===== config.mk =====
export PLATFORM = asap7
export DESIGN_NAME = rtlola_eval_scheduler
export DESIGN_NICKNAME = d
export VERILOG_FILES = /design/src/rtl/rtlola_eval_scheduler.sv
export SDC_FILE = /design/constraint.sdc
export NUM_CORES = 1
export LEC_CHECK = 0
export BUFFER_PORTS_ARGS = -buffer_cell BUFx3_ASAP7_75t_R
export CORE_UTILIZATION = 60
export CORNER = BC
export DETAILED_ROUTE_END_ITERATION = 12
export GPL_ROUTABILITY_DRIVEN = 0
export PLACE_DENSITY = 0.88
export SETUP_SLACK_MARGIN = 20.0
export SYNTH_ARGS = -nofsm -noshare
export SYNTH_HDL_FRONTEND = slang
export SYNTH_SLANG_ARGS = --single-unit

===== constraint.sdc =====
# times in ps, capacitances in fF
create_clock -name clk -period 345 [get_ports clk]
set_input_delay 51.75 -clock clk [delete_from_list [all_inputs] [get_ports clk]]
set_output_delay 51.75 -clock clk [all_outputs]
set_load 2 [all_outputs]

===== src/rtl/rtlola_eval_scheduler.sv =====
// Evaluation scheduler for the RTLola monitor.
// Merges input events and periodic deadlines into timestamped entries, queues
// them, and replays each entry as a three-layer evaluation:
// input layer (L0), event outputs (L1), periodic outputs (L2).
// Handshake: q_push is asserted whenever an entry is offered; q_push_valid
// means it was written into the queue this cycle. q_pop is asserted only when
// the queue holds at least one entry, so every pop completes and q_pop_valid
// mirrors it. Both are gated by en, since nothing moves in a frozen cycle.
module rtlola_eval_scheduler #(
  parameter int         TS_WIDTH = 64,
  parameter int         Q_DEPTH  = 4,
  parameter int         PERIOD_2 = 1000,
  parameter int         PERIOD_3 = 500,
  parameter logic [1:0] ACT_OUT0 = 2'b01,
  parameter logic [1:0] ACT_OUT1 = 2'b11
) (
  input  logic                clk,
  input  logic                rst,
  input  logic                en,
  input  logic                new_input_0,
  input  logic                new_input_1,
  output logic                q_push,
  output logic                q_push_valid,
  output logic                q_pop,
  output logic                q_pop_valid,
  output logic                q_overflow,
  output logic [TS_WIDTH-1:0] ev_timestamp,
  output logic                enable_in0,
  output logic                enable_in1,
  output logic                enable_out0,
  output logic                enable_out1,
  output logic                enable_out2,
  output logic                enable_out3,
  output logic [1:0]          fsm_state
);

  localparam int AW  = (Q_DEPTH > 1) ? $clog2(Q_DEPTH) : 1;
  localparam int CW  = AW + 1;
  localparam int C2W = $clog2(PERIOD_2);
  localparam int C3W = $clog2(PERIOD_3);
  localparam int EW  = TS_WIDTH + 4;
  localparam logic [C2W-1:0] LAST2 = C2W'(PERIOD_2 - 1);
  localparam logic [C3W-1:0] LAST3 = C3W'(PERIOD_3 - 1);
  localparam logic [CW-1:0]  DEPTH = CW'(Q_DEPTH);

  typedef enum logic [1:0] {IDLE = 2'd0, L0 = 2'd1, L1 = 2'd2, L2 = 2'd3} state_t;

  logic [TS_WIDTH-1:0] ts;
  logic [C2W-1:0]      cnt2;
  logic [C3W-1:0]      cnt3;
  logic [EW-1:0]       mem [Q_DEPTH];
  logic [AW-1:0]       wp, rp;
  logic [CW-1:0]       count;
  state_t              state, next_state;
  logic [1:0]          ev_in, ev_per;
  logic [1:0]          in_mask, per_mask;

  assign in_mask  = {new_input_1, new_input_0};
  assign per_mask = {cnt3 == LAST3, cnt2 == LAST2};

  assign q_push       = en & (|{in_mask, per_mask});
  assign q_pop        = en & (count != '0) & ((state == IDLE) | (state == L2));
  assign q_pop_valid  = q_pop;
  assign q_push_valid = q_push & ((count < DEPTH) | q_pop);

  assign fsm_state = state;

  // Free-running timestamp and deadline counters, frozen when en is low.
  always_ff @(posedge clk) begin
    if (rst) begin
      ts   <= '0;
      cnt2 <= '0;
      cnt3 <= '0;
    end else if (en) begin
      ts   <= ts + TS_WIDTH'(1);
      cnt2 <= (cnt2 == LAST2) ? '0 : cnt2 + C2W'(1);
      cnt3 <= (cnt3 == LAST3) ? '0 : cnt3 + C3W'(1);
    end
  end

  // Queue storage; contents need no reset because pointers and count do.
  always_ff @(posedge clk) begin
    if (q_push_valid) mem[wp] <= {ts, in_mask, per_mask};
  end

  // Queue pointers, occupancy and the sticky overflow flag.
  always_ff @(posedge clk) begin
    if (rst) begin
      wp         <= '0;
      rp         <= '0;
      count      <= '0;
      q_overflow <= 1'b0;
    end else if (en) begin
      if (q_push_valid) wp <= wp + AW'(1);
      if (q_pop)        rp <= rp + AW'(1);
      case ({q_push_valid, q_pop})
        2'b10:   count <= count + CW'(1);
        2'b01:   count <= count - CW'(1);
        default: count <= count;
      endcase
      if (q_push & ~q_push_valid) q_overflow <= 1'b1;
    end
  end

  // Evaluator state register.
  always_ff @(posedge clk) begin
    if (rst)     state <= IDLE;
    else if (en) state <= next_state;
  end

  // Evaluator next state: a pop always starts a new pass at L0.
  always_comb begin
    next_state = state;
    case (state)
      IDLE:    next_state = q_pop ? L0 : IDLE;
      L0:      next_state = L1;
      L1:      next_state = L2;
      L2:      next_state = q_pop ? L0 : IDLE;
      default: next_state = IDLE;
    endcase
  end

  // Eval register: latches the popped entry for the three layers.
  always_ff @(posedge clk) begin
    if (rst) begin
      ev_timestamp <= '0;
      ev_in        <= '0;
      ev_per       <= '0;
    end else if (en && q_pop) begin
      {ev_timestamp, ev_in, ev_per} <= mem[rp];
    end
  end

  // Layer strobes decoded from registered state and the eval register.
  always_comb begin
    enable_in0  = (state == L0) & ev_in[0];
    enable_in1  = (state == L0) & ev_in[1];
    enable_out0 = (state == L1) & (&(ev_in | ~ACT_OUT0)) & (|(ev_in & ACT_OUT0));
    enable_out1 = (state == L1) & (&(ev_in | ~ACT_OUT1)) & (|(ev_in & ACT_OUT1));
    enable_out2 = (state == L2) & ev_per[0];
    enable_out3 = (state == L2) & ev_per[1];
  end

endmodule

==> flow_metrics.env, run 1 <==
export IMPL_outcome="complete, no violations"
export IMPL_placed_area_sq_um=291.8
export IMPL_drc=0
export IMPL_area_growth_pct=3.908
export IMPL_relSlewSlack=0.5755
export IMPL_yosys_area_top_type="DFFHQNx1"
export IMPL_synth_area_leaders="DFFHQNx1 44%, AND2x2 7.7%, NAND2x1 6.7%"
export IMPL_intPower_mw=4.001
export IMPL_setup_viol=0
export IMPL_powerDensity_nw_per_um2=18230
export IMPL_fin_crit_sh=0.9040
export IMPL_clkTransAtPathRegs_ps=17
export IMPL_routedWlPerCell_um=2.291
export IMPL_synth_area_per_cell_sq_um=0.1321
export IMPL_cp_endpoint="q_pop_valid"
export IMPL_cts_sinks=433
export IMPL_h_tree_depth=1
export IMPL_fmax_ghz=3.207
export IMPL_die_w_um=23.97
export IMPL_power_total_mw=5.483
export IMPL_startpoint="fsm_state[0]"
export IMPL_cts_buffers=22
export IMPL_min_period_ps=311.9
export IMPL_fill_cells=2176
export IMPL_dp_hpwl_mm=3.561
export IMPL_reg2reg_from="cnt3[0]"
export IMPL_tns_ps=0
export IMPL_diodes=0
export IMPL_regArea_sq_um=126.3
export IMPL_worst_slack_ps=33.14
export IMPL_worstRegToRegCells=7
export IMPL_power_frac_comb=0.220
export IMPL_core_area_sq_um=479.5
export IMPL_synthSimpleGateAreaFrac=0.2408
export IMPL_report_final_slew_viol_count=0
export IMPL_switching_share=0.2702
export IMPL_ys_ff_latch=433
export IMPL_cp_data_required_time_ps=293
export IMPL_start_util=0.6038
export IMPL_hold_viol_final=0
export IMPL_synth_xor_area_share=0.02936
export IMPL_switching_power_mw=1.482
export IMPL_synth_fa_ha_area_frac=0
export IMPL_dieHeight_um=23.97
export IMPL_synth_cell_type_count=30
export IMPL_synth_top_area_frac=0.4361
export IMPL_startpoint_type="flip-flop"
export IMPL_clk_latency_ps=73
export IMPL_grt_pass1_vias=17330
export IMPL_fin_worst_skew_ps=8.865
export IMPL_die_area_sq_um=574.4
export IMPL_ant_nets=0
export IMPL_maxCapViolCount=0
export IMPL_synth_comb_area_leader="simple AND/OR/NAND/NOR gates"
export IMPL_cp_depth=5
export IMPL_instances_no_fill=2326
export IMPL_placedCellCount=2284
export IMPL_rrSetupSlack_ps=55
export IMPL_ioPinCount=82
export IMPL_cts_tree="built"
export IMPL_layout_commonest_cell="DFFHQNx1"
export IMPL_leakagePower_nw=197.5
export IMPL_cp_num_buf_inv=2
export IMPL_synth_cells=2191
export IMPL_crit_arrival_ps=260
export IMPL_root_buffer="BUFx8"
export IMPL_grt_pass1_wl_mm=8.514
export IMPL_endpoint_kind="output pin"
export IMPL_rsz0062_at_grt="false"
export IMPL_port_buffers=81
export IMPL_fin_area_sq_um=300.8
export IMPL_vias_per_cell=7.945
export IMPL_reg2reg_to="mem[3][30]"
export IMPL_grt_max_degree=71
export IMPL_drive_gt1_frac=0.3614
export IMPL_hp_class="input pin to flip-flop"
export IMPL_synth_compound_area_frac=0.2136
export IMPL_crit_path_max_fanout=25
export IMPL_critical_path_slowest_cell="DFFHQNx1"
export IMPL_crit_chain="XNOR2x2 -> AND2x2 -> NAND2x2 -> INVx3 -> BUFx3"
export IMPL_wl_mm=5.330
export IMPL_vias=18480
export IMPL_synth_warnings=1
export IMPL_syn_nets=2196
export IMPL_pwr_share_seq=0.543
export IMPL_ir_drop_mv=9.842
export IMPL_ys_seq_area_frac=0.4361
export IMPL_gr_total_overflow=0
export IMPL_multi_input_area_sq_um=140.2
export IMPL_max_stage_delay_ps=57
export IMPL_nets=2155
export IMPL_crit_type="flip-flop to output pin"
export IMPL_drt_first_pass_iters=4
export IMPL_synthesis_area_sq_um=289.5
export IMPL_clock_power_share=0.237
export IMPL_clk_path_buf_depth=3
export IMPL_worst_pin_slew_ps=135.8
export IMPL_drtIter0Drc=425
export IMPL_grtUsageTotal=0.1095
export IMPL_core_rowCount=81
export IMPL_cp_top_family="flip-flops"
export IMPL_post_place_ws_ps=60.88
export IMPL_mostFrequentLayoutCells="431 x DFFHQNx1, 256 x AND2x2, 222 x NAND2x1, 189 x INVx1, 167 x OA21x2"
cell type report:
cell class	instances	area share
tap	162	0.01570
inverter	193	0.02835
clock inverter	7	0.002908
timing repair buffer	129	0.04124
clock buffer	31	0.02598
sequential	433	0.4199
multi-input combinational	1371	0.4659
worst min-delay path by stage:
stage / from / end / slack [ps] / cells past startpoint
finish: en / cnt3[2] / 6 / 3
detailed placement: mem[2][34] / mem[2][34] / 36 / 1
global placement: mem[2][46] / mem[2][46] / 35 / 1
floorplan: mem[2][0] / mem[2][0] / 35 / 1
CTS: en / cnt3[2] / 2 / 3
global route: en / cnt3[2] / 2 / 3
per-layer routing:
metal  routed length [um]  global-route usage  vias to the layer above  share of wire
M6                      0                   0                        0              0
M3                   2768              0.2378                     1054           0.52
M4                    486             0.01481                      101          0.091
M5                     94             0.01647                        0          0.018
M7                      0                   0                        -              0
M1                      -                   -                     7161              -
M2                   1980              0.2603                    10160           0.37
through the flow:
stage          hold slack, ps  utilization
5_1_grt                 1.707       0.6274
2_1_floorplan           34.64            -
3_5_place_dp            35.77       0.6086
4_1_cts                 1.649       0.6274
3_3_place_gp            35.40       0.6086
6_report                5.750       0.6274
power groups by stage:
stage	logic, mW	registers, mW	clock network, mW
global route	1.26	3.00	1.36
CTS	1.20	2.98	1.31
floorplan	1.08	3.01	0
detailed placement	1.19	3.05	0
finish	1.21	2.98	1.30
global placement	1.17	3.04	0
cell families (layout without fill, tap and decap cells):
kind of cell	count (synthesis)	count (layout)
buf+inv	387	360
flops	433	433
simple gates	776	776
compound gates	542	542
xor+xnor	53	53
tightest hold or removal path, delay by kind of cell:
family | cells | cell delay [ps]
buf+inv | 1 | 17
simple gates | 2 | 20
synthesized netlist by cell type (all sizes together):
| master | number |
|---|---|
| DFFHQN | 433 |
| AND2 | 256 |
| NAND2 | 224 |
| BUF | 194 |
| INV | 193 |
| OA21 | 167 |
| AOI21 | 162 |
| OR3 | 108 |
| OA211 | 106 |
| AND3 | 69 |
| OR4 | 50 |
| AO21 | 48 |
| XOR2 | 45 |
| AOI211 | 40 |
| OR2 | 20 |
| OR5 | 19 |
| NOR2 | 18 |
| OAI21 | 17 |
| XNOR2 | 8 |
| AND4 | 6 |
| NOR3 | 5 |
| AND5 | 1 |
| AO31 | 1 |
| AO32 | 1 |
state kept, by name, summed over array words and instances, names as in the netlist:
register	count
ts	64
q_overflow	1
rp	2
wp	2
ev_timestamp	64
cnt2	10
mem	272
ev_in	2
count	3
ev_per	2
fsm_state	2
cnt3	9
timing repair:
item	4_1_cts	5_1_grt
setup buffers	1	0
pin swaps	1	0
cloned	0	0
gates resized for setup	0	1
hold endpoints to repair	12	0
hold buffers	3	0
endpoints found under the setup margin	1	2
No activity file was read; power rests on OpenSTA's default activity.
==> run 2: changes to the inputs <==
--- a/config.mk
+++ b/config.mk
@@ -12,2 +12,3 @@
 export GPL_ROUTABILITY_DRIVEN = 0
+export GPL_TIMING_DRIVEN = 0
 export PLACE_DENSITY = 0.88
==> constraint.sdc (replaced) <==
# times in ps, capacitances in fF
create_clock -name clk -period 345 [get_ports clk]
set_input_delay 17.25 -clock clk [delete_from_list [all_inputs] [get_ports clk]]
set_output_delay 17.25 -clock clk [all_outputs]
set_load 2 [all_outputs]
==> run 2 against run 1 <==
Compared with the run above: critical path depth is 4 higher; worst setup slack lost 2.0 ps; final cell count grew 7.1%; power is 3.6% higher; global-route usage up 2.1 points; clock-buffer cell count unchanged; critical endpoint unchanged; highest routed layer unchanged.
==> flow_metrics.env, run 2 (same netlist as run 1, synthesis figures left out) <==
export IMPL_root_buffer="BUFx8"
export IMPL_outcome="complete, no violations"
export IMPL_dieHeight_um=23.97
export IMPL_mostFrequentLayoutCells="433 x DFFHQNx1, 256 x AND2x2, 222 x NAND2x1, 190 x INVx1, 187 x BUFx2"
export IMPL_hold_viol_final=0
export IMPL_grt_max_degree=28
export IMPL_top_register="mem"
export IMPL_wl_mm=6.387
export IMPL_routed_top_layer="M5"
export IMPL_hp_class="input pin to flip-flop"
export IMPL_vias=20090
export IMPL_wirelength_m2_mm=2.156
export IMPL_report_final_slew_viol_count=0
export IMPL_holdPathStages=5
export IMPL_diodes=0
export IMPL_crit_type="flip-flop to output pin"
export IMPL_startpoint_type="flip-flop"
export IMPL_worst_pin_slew_ps=73.85
export IMPL_m3_length_mm=3.192
export IMPL_h_tree_depth=1
export IMPL_min_period_ps=313.8
export IMPL_area_growth_pct=8.219
export IMPL_whs_ps=6.540
export IMPL_tns_ps=0
export IMPL_largest_reg_flops=272
export IMPL_placedCellCount=2434
export IMPL_grt_pass1_wl_mm=9.667
export IMPL_routedWlPerCell_um=2.565
export IMPL_instances_no_fill=2490
export IMPL_dp_hpwl_mm=4.625
export IMPL_cts_tree="built"
export IMPL_cts_buffers=22
export IMPL_crit_chain="BUFx2 -> XNOR2x2 -> AND2x2 -> NAND2x2 -> INVx3 -> BUFx4f -> BUFx2 -> BUFx2 -> BUFx3"
export IMPL_worstRegToRegCells=8
export IMPL_nets=2318
export IMPL_grtUsageTotal=0.1302
export IMPL_drt_first_pass_iters=4
export IMPL_critical_path_slowest_cell="DFFHQNx1"
export IMPL_core_area_sq_um=479.5
export IMPL_die_w_um=23.97
export IMPL_max_stage_delay_ps=36
export IMPL_crit_top_cell="BUFx2"
export IMPL_cp_data_required_time_ps=328
export IMPL_drive_gt1_frac=0.4034
export IMPL_die_area_sq_um=574.4
export IMPL_clkTransAtPathRegs_ps=17
export IMPL_fin_crit_sh=0.9097
export IMPL_ioPinCount=82
export IMPL_crit_arrival_ps=297
export IMPL_fin_worst_skew_ps=10.02
export IMPL_cts_sinks=433
export IMPL_fmax_ghz=3.186
export IMPL_powerDensity_nw_per_um2=18130
export IMPL_layout_commonest_cell="DFFHQNx1"
export IMPL_route_m4_wl_um=875
export IMPL_clk_path_buf_depth=3
export IMPL_vias_per_cell=8.067
export IMPL_leakagePower_nw=209.1
export IMPL_maxCapViolCount=0
export IMPL_setup_viol=0
export IMPL_relSlewSlack=0.7692
export IMPL_clk_latency_ps=76
export IMPL_reg_top3="mem (272), ev_timestamp (64), ts (64)"
export IMPL_drc=0
export IMPL_ant_nets=0
export IMPL_port_buffers=81
export IMPL_grt_pass1_vias=18140
export IMPL_drtIter0Drc=412
export IMPL_core_rowCount=81
export IMPL_crit_path_max_fanout=11
export IMPL_endpoint_kind="output pin"
export IMPL_power_total_mw=5.681
export IMPL_start_util=0.6038
export IMPL_gr_total_overflow=0
export IMPL_rsz0062_at_grt="false"
export IMPL_ir_drop_mv=10.94
==> run 2: cell count changes in the layout (fill, tap and decap cells not counted), moves of 5 or more <==
| cell | delta |
|---|---|
| BUFx4f | +5 |
| BUFx3 | -7 |
| BUFx6f | -19 |
| BUFx2 | +180 |
==> run 2: timing repair <==
item / 4_1_cts / 5_1_grt
hold endpoints to repair: 29 / 0
setup buffers: 1 / 0
hold buffers: 16 / 0
resized for setup: 5 / 0
endpoints found under the setup margin: 2 / 0
==> run 2: per-layer routing <==
| layer | global-route usage | up-vias |
|---|---|---|
| M7 | 0 | - |
| M5 | 0.02091 | 0 |
| M6 | 0 | 0 |
| M3 | 0.2783 | 1473 |
| M2 | 0.2982 | 10960 |
| M4 | 0.03382 | 162 |
| M1 | - | 7488 |
==> run 2: worst paths after layout <==
kind,start,end,slack (ps)
min reg2reg,mem[2][46],mem[2][46],36
min,en,cnt3[6],7
max,fsm_state[0],q_pop_valid,31
max reg2reg,cnt2[7],mem[3][35],46
==> run 2: critical path: cells and delay by family, from the launching register on <==
family / cells / cell delay [ps]
XOR/XNOR: 1 / 28
flip-flops: 1 / 36
AND/OR/NAND/NOR: 2 / 33
buffers and inverters: 6 / 117
==> run 2: area by class of cell <==
| class | count | area [sq um] |
|---|---|---|
| plain buffers | 194 | 14.77 |
| fillers | 2259 | 166.2 |
| well taps | 162 | 4.724 |
| multi-input cells | 1371 | 140.1 |
| clock buffers | 31 | 8.894 |
| inverters | 193 | 8.515 |
| flip-flops and latches | 433 | 126.3 |
| clock inverters | 8 | 1.706 |
| repair buffers | 98 | 8.340 |
==> run 2: power by group <==
part	switching [mW]	leakage (nW)	internal, mW
sequential	0.280	67.5	2.69
combinational	0.575	132	0.689
clock	0.692	9.63	0.756
==> run 2: per-stage QoR <==
| stage | setup slack (ps) | util | area, sq um |
|---|---|---|---|
| 2_1_floorplan | 84.26 | - | 289.5 |
| 3_3_place_gp | 38.60 | 0.6284 | 301.3 |
| 3_5_place_dp | 36.47 | 0.6284 | 301.3 |
| 4_1_cts | 32.62 | 0.6534 | 313.3 |
| 5_1_grt | 22.65 | 0.6534 | 313.3 |
| 6_report | 31.16 | 0.6534 | 313.3 |
==> run 3: changes to the inputs <==
CORE_UTILIZATION = 62   (was 60)
GPL_TIMING_DRIVEN = not set   (was 0)
PLACE_DENSITY = 0.9   (was 0.88)
SKIP_CTS_REPAIR_TIMING = 1   (was not set)
==> run 3 against run 2 <==
Compared with the run above: clock-buffer cell count grew 3; worst setup slack gained 6.8 ps; first-iteration DRC count grew 6.8%; largest power group unchanged.
==> flow_metrics.env, run 3 (same netlist as run 1, synthesis figures left out) <==
export IMPL_hp_class="input pin to flip-flop"
export IMPL_routedWlPerCell_um=2.297
export IMPL_min_period_ps=307.0
export IMPL_clk_path_buf_depth=3
export IMPL_drc=0
export IMPL_route_m4_wl_um=639
export IMPL_wirelength_m2_mm=1.889
export IMPL_cts_tree="built"
export IMPL_core_area_sq_um=459.6
export IMPL_fmax_ghz=3.257
export IMPL_vias_per_cell=7.964
export IMPL_cp_data_required_time_ps=328
export IMPL_power_total_mw=5.524
export IMPL_worst_pin_slew_ps=154.2
export IMPL_largest_reg_flops=272
export IMPL_start_util=0.6300
export IMPL_max_stage_delay_ps=56
export IMPL_nets=2165
export IMPL_port_buffers=81
export IMPL_grtUsageTotal=0.1136
export IMPL_crit_type="flip-flop to output pin"
export IMPL_outcome="complete, no violations"
export IMPL_pwr_share_seq=0.538
export IMPL_cts_sinks=433
export IMPL_diodes=0
export IMPL_ioPinCount=82
export IMPL_worst_slack_ps=38.00
export IMPL_rsz0062_at_grt="false"
export IMPL_area_growth_pct=4.135
export IMPL_cp_top_family="buffers and inverters"
export IMPL_switching_share=0.2670
export IMPL_m3_length_mm=2.732
export IMPL_vias=18570
export IMPL_report_final_slew_viol_count=0
export IMPL_routed_top_layer="M5"
export IMPL_fill_cells=2067
export IMPL_cp_num_buf_inv=3
export IMPL_leakagePower_nw=198.0
export IMPL_fin_worst_skew_ps=10.54
export IMPL_drt_first_pass_iters=4
export IMPL_drtIter0Drc=440
export IMPL_fin_util=0.6560
export IMPL_dp_hpwl_mm=3.572
export IMPL_crit_chain="XNOR2x2 -> AND2x2 -> NAND2x2 -> INVx4 -> BUFx3 -> BUFx3"
export IMPL_cts_buffers=22
export IMPL_setup_viol=0
export IMPL_post_place_ws_ps=53.01
export IMPL_fin_crit_sh=0.8899
export IMPL_clk_latency_ps=73
export IMPL_top_register="mem"
export IMPL_startpoint_type="flip-flop"
export IMPL_core_rowCount=79
export IMPL_grt_pass1_wl_mm=8.548
export IMPL_powerDensity_nw_per_um2=18320
export IMPL_root_buffer="BUFx8"
export IMPL_ant_nets=0
export IMPL_gr_total_overflow=0
export IMPL_clkTransAtPathRegs_ps=18
export IMPL_relSlewSlack=0.5182
export IMPL_reg_top3="mem (272), ev_timestamp (64), ts (64)"
export IMPL_h_tree_depth=1
export IMPL_grt_max_degree=72
export IMPL_tns_ps=0
export IMPL_drive_gt1_frac=0.3643
export IMPL_layout_commonest_cell="DFFHQNx1"
export IMPL_critical_path_slowest_cell="DFFHQNx1"
export IMPL_grt_pass1_vias=17240
export IMPL_crit_arrival_ps=290
export IMPL_crit_path_max_fanout=40
export IMPL_power_frac_comb=0.220
export IMPL_clock_power_share=0.242
export IMPL_dieHeight_um=23.61
export IMPL_wl_mm=5.357
export IMPL_mostFrequentLayoutCells="431 x DFFHQNx1, 256 x AND2x2, 222 x NAND2x1, 189 x INVx1, 167 x OA21x2"
export IMPL_hold_viol_final=0
export IMPL_ir_drop_mv=10.99
export IMPL_maxCapViolCount=0
export IMPL_intPower_mw=4.049
export IMPL_endpoint_kind="output pin"
export IMPL_switching_power_mw=1.475
export IMPL_die_w_um=23.61
export IMPL_die_area_sq_um=557.4
export IMPL_crit_top_cell="BUFx3"
[run 3: metrics by stage]
step / instance area, sq um / cells / hold WS, ps
floorplan: 289.5 / 2191 / 20.83
global placement: 291.5 / 2278 / 35.39
detailed placement: 291.5 / 2278 / 35.82
CTS: 300.3 / 2316 / -43.09
global route: 301.5 / 2332 / 1.820
finish: 301.5 / 2332 / 1.338
[run 3: final cells by class]
| class | instances | area (sq um) | share of cell area |
|---|---|---|---|
| multi-input combinational | 1371 | 140.2 | 0.4649 |
| sequential | 433 | 126.3 | 0.4190 |
| timing repair buffer | 139 | 13.03 | 0.04323 |
| inverter | 193 | 8.544 | 0.02834 |
| clock buffer | 34 | 8.486 | 0.02815 |
| tap | 158 | 4.607 | 0.01528 |
| clock inverter | 4 | 0.3353 | 0.001112 |
[run 3: power by group through the flow]
stage          sequential [mW]  combinational, mW  clock, mW
3_5_place_dp              3.04               1.20          0
4_1_cts                   2.98               1.21       1.34
3_3_place_gp              3.03               1.17          0
5_1_grt                   2.99               1.27       1.39
2_1_floorplan             3.01               1.08          0
6_report                  2.97               1.22       1.34
[run 3: final timing paths]
path	cells after the start	from	end	slack, ps
max	6	fsm_state[0]	q_pop	38
min	5	rst	cnt3[5]	1
max reg2reg	7	cnt2[7]	mem[1][34]	39
min reg2reg	1	mem[2][23]	mem[2][23]	36
[run 3: tightest hold or removal path, stage by stage]
cell,delay (ps)
BUFx2,10
BUFx2,13
BUFx3,16
NOR2x1,15
AND3x1,13
[run 3: per-layer routing]
metal  up-vias  GRT usage
M7           -          0
M6           0          0
M5           0    0.01631
M4          98    0.02205
M3        1215     0.2429
M2       10080     0.2689
M1        7181          -
